**src/rtl/net_discard_stats_pkg.sv**
```systemverilog
// Shared definitions for net_discard_stats: MI address map, CMD bits and command FSM states.
package net_discard_stats_pkg;

  localparam int unsigned ADDR_CMD       = 32'h00;
  localparam int unsigned ADDR_STATUS    = 32'h04;
  localparam int unsigned ADDR_CH_BASE   = 32'h10;
  localparam int unsigned ADDR_CH_STRIDE = 32'h10;

  localparam int unsigned OFF_TOTAL_LO = 32'h0;
  localparam int unsigned OFF_TOTAL_HI = 32'h4;
  localparam int unsigned OFF_DISC_LO  = 32'h8;
  localparam int unsigned OFF_DISC_HI  = 32'hC;

  localparam int unsigned CMD_SNAP_BIT = 0;
  localparam int unsigned CMD_CLR_BIT  = 1;

  localparam int unsigned STATUS_SNAP_VALID_BIT = 0;
  localparam int unsigned STATUS_OVF_ANY_BIT    = 1;

  typedef enum logic [1:0] {
    ST_IDLE     = 2'd0,
    ST_SNAP     = 2'd1,
    ST_SNAP_CLR = 2'd2,
    ST_CLR      = 2'd3
  } cmd_state_e;

  // Number of low address bits that take part in decoding; higher bits alias.
  function automatic int unsigned dec_width(input int unsigned channels);
    return $clog2((channels + 1) * ADDR_CH_STRIDE);
  endfunction

endpackage

```
**src/rtl/net_discard_stats_if.sv**
```systemverilog
// MI register bus between a master (CPU side) and net_discard_stats.
interface net_discard_stats_if #(
  parameter int MI_ADDR_WIDTH = 32
);
  logic [31:0]              MI_DWR;
  logic [MI_ADDR_WIDTH-1:0] MI_ADDR;
  logic                     MI_RD;
  logic                     MI_WR;
  logic [3:0]               MI_BE;
  logic [31:0]              MI_DRD;
  logic                     MI_ARDY;
  logic                     MI_DRDY;

  modport master (
    output MI_DWR, MI_ADDR, MI_RD, MI_WR, MI_BE,
    input  MI_DRD, MI_ARDY, MI_DRDY
  );

  modport slave (
    input  MI_DWR, MI_ADDR, MI_RD, MI_WR, MI_BE,
    output MI_DRD, MI_ARDY, MI_DRDY
  );
endinterface

```
**src/rtl/net_discard_stats_cnt.sv**
```systemverilog
// One event counter: popcount of a region vector, add, wrap or saturate, sticky overflow, shadow copy.
// Saturation instead of wrap is selected with macro NET_DISCARD_STATS_SATURATE_EN.
module net_discard_stats_cnt #(
  parameter int REGIONS   = 4,
  parameter int CNT_WIDTH = 48
) (
  input  logic                 clk,
  input  logic                 rst,
  input  logic [REGIONS-1:0]   inc_vec,
  input  logic                 snap,
  input  logic                 clr,
  output logic [CNT_WIDTH-1:0] shadow,
  output logic                 ovf
);

  localparam int SUM_W = CNT_WIDTH + 4;

  logic [CNT_WIDTH-1:0] live_q, live_d;
  logic [CNT_WIDTH-1:0] shadow_q, shadow_d;
  logic                 ovf_q, ovf_d;
  logic [CNT_WIDTH-1:0] base;
  logic [SUM_W-1:0]     sum;
  logic                 carry;

  function automatic logic [3:0] popcount(input logic [REGIONS-1:0] v);
    logic [3:0] n;
    n = '0;
    for (int i = 0; i < REGIONS; i++) n = n + 4'(v[i]);
    return n;
  endfunction

  function automatic logic [CNT_WIDTH-1:0] limit(input logic [SUM_W-1:0] s);
`ifdef NET_DISCARD_STATS_SATURATE_EN
    return (|s[SUM_W-1:CNT_WIDTH]) ? '1 : s[CNT_WIDTH-1:0];
`else
    return s[CNT_WIDTH-1:0];
`endif
  endfunction

  // A clear restarts from zero but still takes this cycle's events.
  always_comb begin
    base     = clr ? '0 : live_q;
    sum      = SUM_W'(base) + SUM_W'(popcount(inc_vec));
    carry    = |sum[SUM_W-1:CNT_WIDTH];
    live_d   = limit(sum);
    ovf_d    = (clr ? 1'b0 : ovf_q) | carry;
    shadow_d = snap ? live_q : shadow_q;
  end

  always_ff @(posedge clk or posedge rst) begin
    if (rst) begin
      live_q   <= '0;
      shadow_q <= '0;
      ovf_q    <= 1'b0;
    end else begin
      live_q   <= live_d;
      shadow_q <= shadow_d;
      ovf_q    <= ovf_d;
    end
  end

  assign shadow = shadow_q;
  assign ovf    = ovf_q;

endmodule

```
**src/rtl/net_discard_stats.sv**
```systemverilog
// Per-channel RX frame and discard counters with snapshot/clear commands over an MI register bus.
// Build option: NET_DISCARD_STATS_SATURATE_EN makes counters saturate instead of wrap.
module net_discard_stats
  import net_discard_stats_pkg::*;
#(
  parameter int ETH_CHANNELS  = 4,
  parameter int REGIONS       = 4,
  parameter int CNT_WIDTH     = 48,
  parameter int MI_DATA_WIDTH = 32,
  parameter int MI_ADDR_WIDTH = 32
) (
  input  logic                            CLK,
  input  logic                            RESET,
  input  logic [ETH_CHANNELS*REGIONS-1:0] RX_STAT_VLD,
  input  logic [ETH_CHANNELS*REGIONS-1:0] RX_STAT_DISCARD,
  net_discard_stats_if.slave              mi
);

  localparam int DEC_W = int'(dec_width(ETH_CHANNELS));

  logic [31:0]               word;
  logic                      cmd_wr, snap, clr;
  logic [CNT_WIDTH-1:0]      tot_sh  [ETH_CHANNELS];
  logic [CNT_WIDTH-1:0]      disc_sh [ETH_CHANNELS];
  logic [2*ETH_CHANNELS-1:0] ovf_vec;
  logic [31:0]               rdata;

  cmd_state_e  state_q, state_d;
  logic        snap_valid_q, snap_valid_d;
  logic        drdy_q, drdy_d;
  logic [31:0] drd_q, drd_d;

  assign word   = 32'({mi.MI_ADDR[DEC_W-1:2], 2'b00});
  assign cmd_wr = mi.MI_WR && (word == ADDR_CMD) && mi.MI_BE[0];
  assign snap   = cmd_wr & mi.MI_DWR[CMD_SNAP_BIT];
  assign clr    = cmd_wr & mi.MI_DWR[CMD_CLR_BIT];

  assign mi.MI_ARDY = (mi.MI_RD | mi.MI_WR) & ~RESET;

  for (genvar c = 0; c < ETH_CHANNELS; c++) begin : g_ch
    net_discard_stats_cnt #(.REGIONS(REGIONS), .CNT_WIDTH(CNT_WIDTH)) u_total (
      .clk     (CLK),
      .rst     (RESET),
      .inc_vec (RX_STAT_VLD[c*REGIONS +: REGIONS]),
      .snap    (snap),
      .clr     (clr),
      .shadow  (tot_sh[c]),
      .ovf     (ovf_vec[2*c])
    );
    net_discard_stats_cnt #(.REGIONS(REGIONS), .CNT_WIDTH(CNT_WIDTH)) u_disc (
      .clk     (CLK),
      .rst     (RESET),
      .inc_vec (RX_STAT_VLD[c*REGIONS +: REGIONS] & RX_STAT_DISCARD[c*REGIONS +: REGIONS]),
      .snap    (snap),
      .clr     (clr),
      .shadow  (disc_sh[c]),
      .ovf     (ovf_vec[2*c+1])
    );
  end

  // Command FSM: the state records which command the last accepted CMD write carried.
  always_comb begin
    state_d      = ST_IDLE;
    snap_valid_d = snap_valid_q;
    if (snap && clr) state_d = ST_SNAP_CLR;
    else if (snap)   state_d = ST_SNAP;
    else if (clr)    state_d = ST_CLR;
    if (state_d == ST_SNAP || state_d == ST_SNAP_CLR) snap_valid_d = 1'b1;
  end

  always_ff @(posedge CLK or posedge RESET) begin
    if (RESET) begin
      state_q      <= ST_IDLE;
      snap_valid_q <= 1'b0;
    end else begin
      state_q      <= state_d;
      snap_valid_q <= snap_valid_d;
    end
  end

  // Read mux sees shadows as they were before this edge, so a coincident snapshot is not visible yet.
  always_comb begin
    logic [63:0] t64, d64;
    logic [31:0] base, sub;
    rdata = '0;
    t64   = '0;
    d64   = '0;
    base  = '0;
    sub   = '0;
    if (word == ADDR_STATUS) begin
      rdata[STATUS_SNAP_VALID_BIT] = snap_valid_q;
      rdata[STATUS_OVF_ANY_BIT]    = |ovf_vec;
    end
    for (int c = 0; c < ETH_CHANNELS; c++) begin
      base = 32'(ADDR_CH_BASE + 32'(c) * ADDR_CH_STRIDE);
      sub  = word - base;
      if (word >= base && sub < ADDR_CH_STRIDE) begin
        t64 = 64'(tot_sh[c]);
        d64 = 64'(disc_sh[c]);
        case (sub)
          OFF_TOTAL_LO: rdata = t64[31:0];
          OFF_TOTAL_HI: rdata = t64[63:32];
          OFF_DISC_LO:  rdata = d64[31:0];
          OFF_DISC_HI:  rdata = d64[63:32];
          default:      rdata = '0;
        endcase
      end
    end
    drdy_d = mi.MI_RD;
    drd_d  = mi.MI_RD ? rdata : '0;
  end

  // Read response stage
  always_ff @(posedge CLK or posedge RESET) begin
    if (RESET) begin
      drdy_q <= 1'b0;
      drd_q  <= '0;
    end else begin
      drdy_q <= drdy_d;
      drd_q  <= drd_d;
    end
  end

  assign mi.MI_DRDY = drdy_q;
  assign mi.MI_DRD  = drd_q;

  logic unused_bits;
  assign unused_bits = ^{mi.MI_DWR[31:2], mi.MI_BE[3:1], mi.MI_ADDR, state_q};

endmodule

```
**src/flat_wrapper.sv**
```systemverilog
// flat-port wrapper written by rule: the top's interface ports become plain ports
module net_discard_stats_flat import net_discard_stats_pkg::*;
#(
  parameter int ETH_CHANNELS  = 4,
  parameter int REGIONS       = 4,
  parameter int CNT_WIDTH     = 48,
  parameter int MI_DATA_WIDTH = 32,
  parameter int MI_ADDR_WIDTH = 32
)
  (CLK, RESET, RX_STAT_VLD, RX_STAT_DISCARD, mi_MI_DWR, mi_MI_ADDR, mi_MI_RD, mi_MI_WR, mi_MI_BE, mi_MI_DRD, mi_MI_ARDY, mi_MI_DRDY);
  net_discard_stats_if #(.MI_ADDR_WIDTH(MI_ADDR_WIDTH)) mi_i ();
  input  logic CLK;
  input  logic RESET;
  input  logic [ETH_CHANNELS*REGIONS-1:0] RX_STAT_VLD;
  input  logic [ETH_CHANNELS*REGIONS-1:0] RX_STAT_DISCARD;
  input wire logic [$bits(mi_i.MI_DWR)-1:0] mi_MI_DWR;
  input wire logic [$bits(mi_i.MI_ADDR)-1:0] mi_MI_ADDR;
  input wire logic [$bits(mi_i.MI_RD)-1:0] mi_MI_RD;
  input wire logic [$bits(mi_i.MI_WR)-1:0] mi_MI_WR;
  input wire logic [$bits(mi_i.MI_BE)-1:0] mi_MI_BE;
  output wire logic [$bits(mi_i.MI_DRD)-1:0] mi_MI_DRD;
  output wire logic [$bits(mi_i.MI_ARDY)-1:0] mi_MI_ARDY;
  output wire logic [$bits(mi_i.MI_DRDY)-1:0] mi_MI_DRDY;
  assign mi_i.MI_DWR = mi_MI_DWR;
  assign mi_i.MI_ADDR = mi_MI_ADDR;
  assign mi_i.MI_RD = mi_MI_RD;
  assign mi_i.MI_WR = mi_MI_WR;
  assign mi_i.MI_BE = mi_MI_BE;
  assign mi_MI_DRD = mi_i.MI_DRD;
  assign mi_MI_ARDY = mi_i.MI_ARDY;
  assign mi_MI_DRDY = mi_i.MI_DRDY;
  net_discard_stats #(.ETH_CHANNELS(ETH_CHANNELS), .REGIONS(REGIONS), .CNT_WIDTH(CNT_WIDTH), .MI_DATA_WIDTH(MI_DATA_WIDTH), .MI_ADDR_WIDTH(MI_ADDR_WIDTH)) u_core (.CLK(CLK), .RESET(RESET), .RX_STAT_VLD(RX_STAT_VLD), .RX_STAT_DISCARD(RX_STAT_DISCARD), .mi(mi_i));
endmodule
```
**config.mk**
```make
export PLATFORM = ihp-sg13g2
export DESIGN_NAME = net_discard_stats_flat
export DESIGN_NICKNAME = d
export VERILOG_FILES = /design/src/rtl/net_discard_stats_pkg.sv /design/src/rtl/net_discard_stats_if.sv /design/src/rtl/net_discard_stats_cnt.sv /design/src/rtl/net_discard_stats.sv /design/src/flat_wrapper.sv
export SDC_FILE = /design/constraint.sdc
export NUM_CORES = 2
export LEC_CHECK = 0
export ABC_AREA = 1
export ABC_CLOCK_PERIOD_IN_PS = 35800
export BUFFER_PORTS_ARGS = -buffer_cell sg13g2_buf_2
export CAP_MARGIN = 20
export CORE_MARGIN = 35
export CORE_UTILIZATION = 25
export CTS_CLUSTER_DIAMETER = 30
export DETAILED_ROUTE_END_ITERATION = 12
export PLACE_DENSITY = 0.4
export SLEW_MARGIN = 15
export SYNTH_ARGS = -nofsm -noshare
export SYNTH_HDL_FRONTEND = slang
export SYNTH_SLANG_ARGS = --single-unit
```
**constraint.sdc**
```tcl
create_clock -name CLK -period 35.8 [get_ports CLK]
set_input_delay 1.79 -clock CLK [delete_from_list [all_inputs] [get_ports CLK]]
set_output_delay 1.79 -clock CLK [all_outputs]
set_load 0.005 [all_outputs]
```
==> results_dict.tcl <==
set metrics [dict create \
    slowest_stage "nand4_1" \
    status "complete, but fails checks" \
    dp.cells 4372 \
    core_mm2 0.2737 \
    switching_share_pct 18.43 \
    drc_errors 0 \
    hold_depth 1 \
    grt_max_degree 17 \
    cts_setup_buffers 0 \
    synth_top_area_share_pct 57.64 \
    powerDensity_mw_per_mm2 42.31 \
    period_minus_slack_ns 6.987 \
    critPathBufInv 2 \
    pre_cts_ws_ns 28.08 \
    fillerInstances 17560 \
    grt_pass1_wl_um 260500 \
    rsz0062_at_grt "false" \
    syn-num-nets 4227 \
    drt-total-wl_um 182400 \
    cts_max_level 6 \
    drt_iter0_drc 1185 \
    start_util_pct 25.16 \
    final.setup.worst_slack_ns 28.81 \
    nNetsFinal 4829 \
    ys_seq_area_share_pct 57.64 \
    intPower_mw 3.088 \
    fp.dieH_um 594.8 \
    antenna_left 0 \
    hold_end "u_core.g_ch[3].u_total.live_q[33]" \
    die_area_mm2 0.3538 \
    cts_root_buf "buf_16" \
    clock_sinks 810 \
    slowest_delay_ns 0.67 \
    drt-pass1-iter-count 5 \
    diodes 0 \
    fmaxAchievable_ghz 0.1431 \
    r2r-start "u_core.g_ch[3].u_disc.live_q[0]" \
    hold_buffers 0 \
    setup_violations 0 \
    cp_top_family "simple AND/OR/NAND/NOR gates" \
    r2r_slack_ns 30.85 \
    crit_type "input pin to flip-flop" \
    io_buffers 77 \
    grt_usage_pct 6.591 \
    overflow 0 \
    synth_area_mm2 0.06885 \
    cp-end-kind "flip-flop" \
    synth_cells 4123 \
    yosysTopAreaCell "dfrbpq_1" \
    vias 29830 \
    gp_congestion 0.4761 \
    violations "max-fanout violations" \
    final_hold_viol_count 0 \
    synth_area_leaders "dfrbpq_1 (58%), nand2_1 (6.9%), nor2_1 (4.9%)" \
    fin_cells 4936 \
    drv_fanout 1 \
    fin_crit_sh_pct 19.52 \
    die_w_um 594.8 \
    placement_rows 138 \
    report.final.slew_viol_count 0 \
    ir_drop_v 0.002252 \
    rr_endpoint "u_core.g_ch[3].u_disc.live_q[46]" \
    io_pins 138 \
    clock_skew_ns 0.03240 \
    cts_tree "built" \
    post_cts_resized 0 \
    routedWlPerCell_um 36.95 \
    combinationalPowerShare_pct 5.6 \
    ys_types 35 \
    r2r_cells 21 \
    wl_metal3_um 89670 \
    synth_ff_type "dfrbpq_1" \
    crit_required_ns 36.11 \
    cp_data_arrival_time_ns 7.29 \
    num_tap_cells 0 \
    ys_ff_latch 810 \
    grt_pass1_vias 32070 \
    clkPwrFrac_pct 57.2 \
    path_max_fanout 7 \
    vias_per_cell 6.044 \
    clk_latency_ns 0.46 \
    start_kind "input pin" \
    synth_area_per_cell_um2 16.70 \
    worst_pin_slew_ns 0.7073 \
    hold_class "flip-flop to flip-flop" \
    dr_wl_metal4_um 2358 \
    drive_gt1_share_pct 13.11 \
    whs_ns 0.2783 \
    min_from "u_core.g_ch[3].u_total.live_q[33]" \
    power.total_mw 3.801 \
    cts_buffers 351 \
    dp_hpwl_um 143200 \
    drv_cap 0 \
    relSlewSlack_pct 71.79 \
    wl_metal2_um 90350 \
    antenna_found_initial 1 \
    syn_to_final_growth_pct 30.50 \
    leakagePower_nw 12210 \
    cts_buffer_depth 4 \
    switchingPower_mw 0.7004 \
    tns_ns 0 \
    cp_cell_sequence "buf_2 > nor3_2 > nand3_1 > nand2_1 > xnor2_1 > nor2_1 > nor2_1 > nor2b_1 > nor2_1 > nor2b_1 > inv_1 > nor2_1 > nand2_1 > nor2_2 > nand2_2 > nor3_2 > nand4_1 > nor3_2 > nand4_1 > nor3_2 > nand3_1 > nor2_2 > nand4_1 > xnor2_1" \
    clkTransAtPathRegs_ns 0.02 \
    pwr-share-seq_pct 37.2 \
    yosys_warnings 1 \
]
## registers in the layout, indices dropped and copies added (netlist names)
name and flops:
u_core.g_ch.u_total.ovf 4, u_core.mi.MI_DRD 32, u_core.g_ch.u_total.live_q 192, u_core.mi.MI_DRDY 1, u_core.snap_valid_q 1, u_core.g_ch.u_total.shadow 192
u_core.g_ch.u_disc.shadow 192, u_core.g_ch.u_disc.live_q 192, u_core.g_ch.u_disc.ovf 4
## layout by cell type (no fill, tap or decap), drive strengths merged, types with 61 or more instances in the layout
cell    count
a21oi     100
a22oi     191
buf       853
dfrbpq    810
inv       675
mux2       61
nand2     674
nand3      95
nand4      75
nor2      492
nor3      109
o21ai     342
xnor2     207
xor2       95
## per-stage QoR
step | cell area (µm²) | utilization (%)
after global placement | 70630 | 25.81
after detailed placement | 70630 | 25.81
after floorplan | 68850 | -
after global routing | 89850 | 32.83
after CTS | 89850 | 32.83
final | 89850 | 32.83
## cells in the mapped netlist, types with 81 or more instances
master,count
a21oi_1,99
nand3_1,95
o21ai_1,342
xnor2_1,207
dfrbpq_1,810
nor3_1,81
nor2_1,467
buf_1,169
nand2_1,650
inv_1,518
a22oi_1,191
xor2_1,95
## per-layer routing
metal | global-route usage (%) | share of wire, %
Metal2 | 14.72 | 50
Metal3 | 11.82 | 49
Metal4 | 0.03579 | 1.3
Metal5 | 0 | 0.016
## how the worst max path moves through the flow
stage	from	end	slack [ns]	cells past startpoint
after floorplan	RESET	u_core.g_ch[0].u_disc.live_q[0]	20.23	1
after global placement	mi_MI_WR	u_core.g_ch[3].u_disc.live_q[47]	28.09	25
after global routing	mi_MI_WR	u_core.g_ch[3].u_disc.live_q[47]	28.04	25
final	mi_MI_ADDR[5]	u_core.g_ch[3].u_disc.live_q[46]	28.81	24
after detailed placement	mi_MI_WR	u_core.g_ch[3].u_disc.live_q[47]	28.08	25
after CTS	mi_MI_WR	u_core.g_ch[3].u_disc.live_q[47]	28.58	25
## kinds of logic after synthesis
family / count (synthesis) / synth area share [%]
simple gates: 1594 / 18.97
flops: 810 / 57.64
buf+inv: 715 / 6.407
compound gates: 641 / 9.006
xor+xnor: 302 / 6.368
mux: 61 / 1.608
## power groups by stage
stage	combinational [mW]	sequential, mW	clock, mW
CTS	0.218	1.41	2.17
detailed placement	0.216	1.42	0
floorplan	0.155	1.46	0
global route	0.244	1.42	2.23
global placement	0.214	1.42	0
finish	0.214	1.41	2.17
## cell type report
cell class / count / area [µm²] / area share [%]
multi-input cells: 2598 / 24750 / 27.55
repair buffers: 442 / 3348 / 3.726
clock inverters: 153 / 963.4 / 1.072
flip-flops and latches: 810 / 39680 / 44.17
clock buffers: 411 / 18250 / 20.31
inverters: 522 / 2849 / 3.171
## worst register-to-register path, stage delays in order (launching register included)
cell and delay (ns):
dfrbpq_1 0.21, nand2_1 0.11, xnor2_1 0.15, nor2_1 0.07, nor2_1 0.06, nor2b_1 0.07
nor2_1 0.09, nor2b_1 0.17, inv_1 0.10, nor2_1 0.20, nand2_1 0.18, nor2_2 0.13
nand2_2 0.09, nor3_2 0.19, nand4_1 0.41, nor3_2 0.52, nand4_1 0.68, nor3_2 0.48
nand3_1 0.35, nor2_2 0.21, nand4_1 0.22, xnor2_1 0.14
No activity file was read; power rests on OpenSTA's default activity.
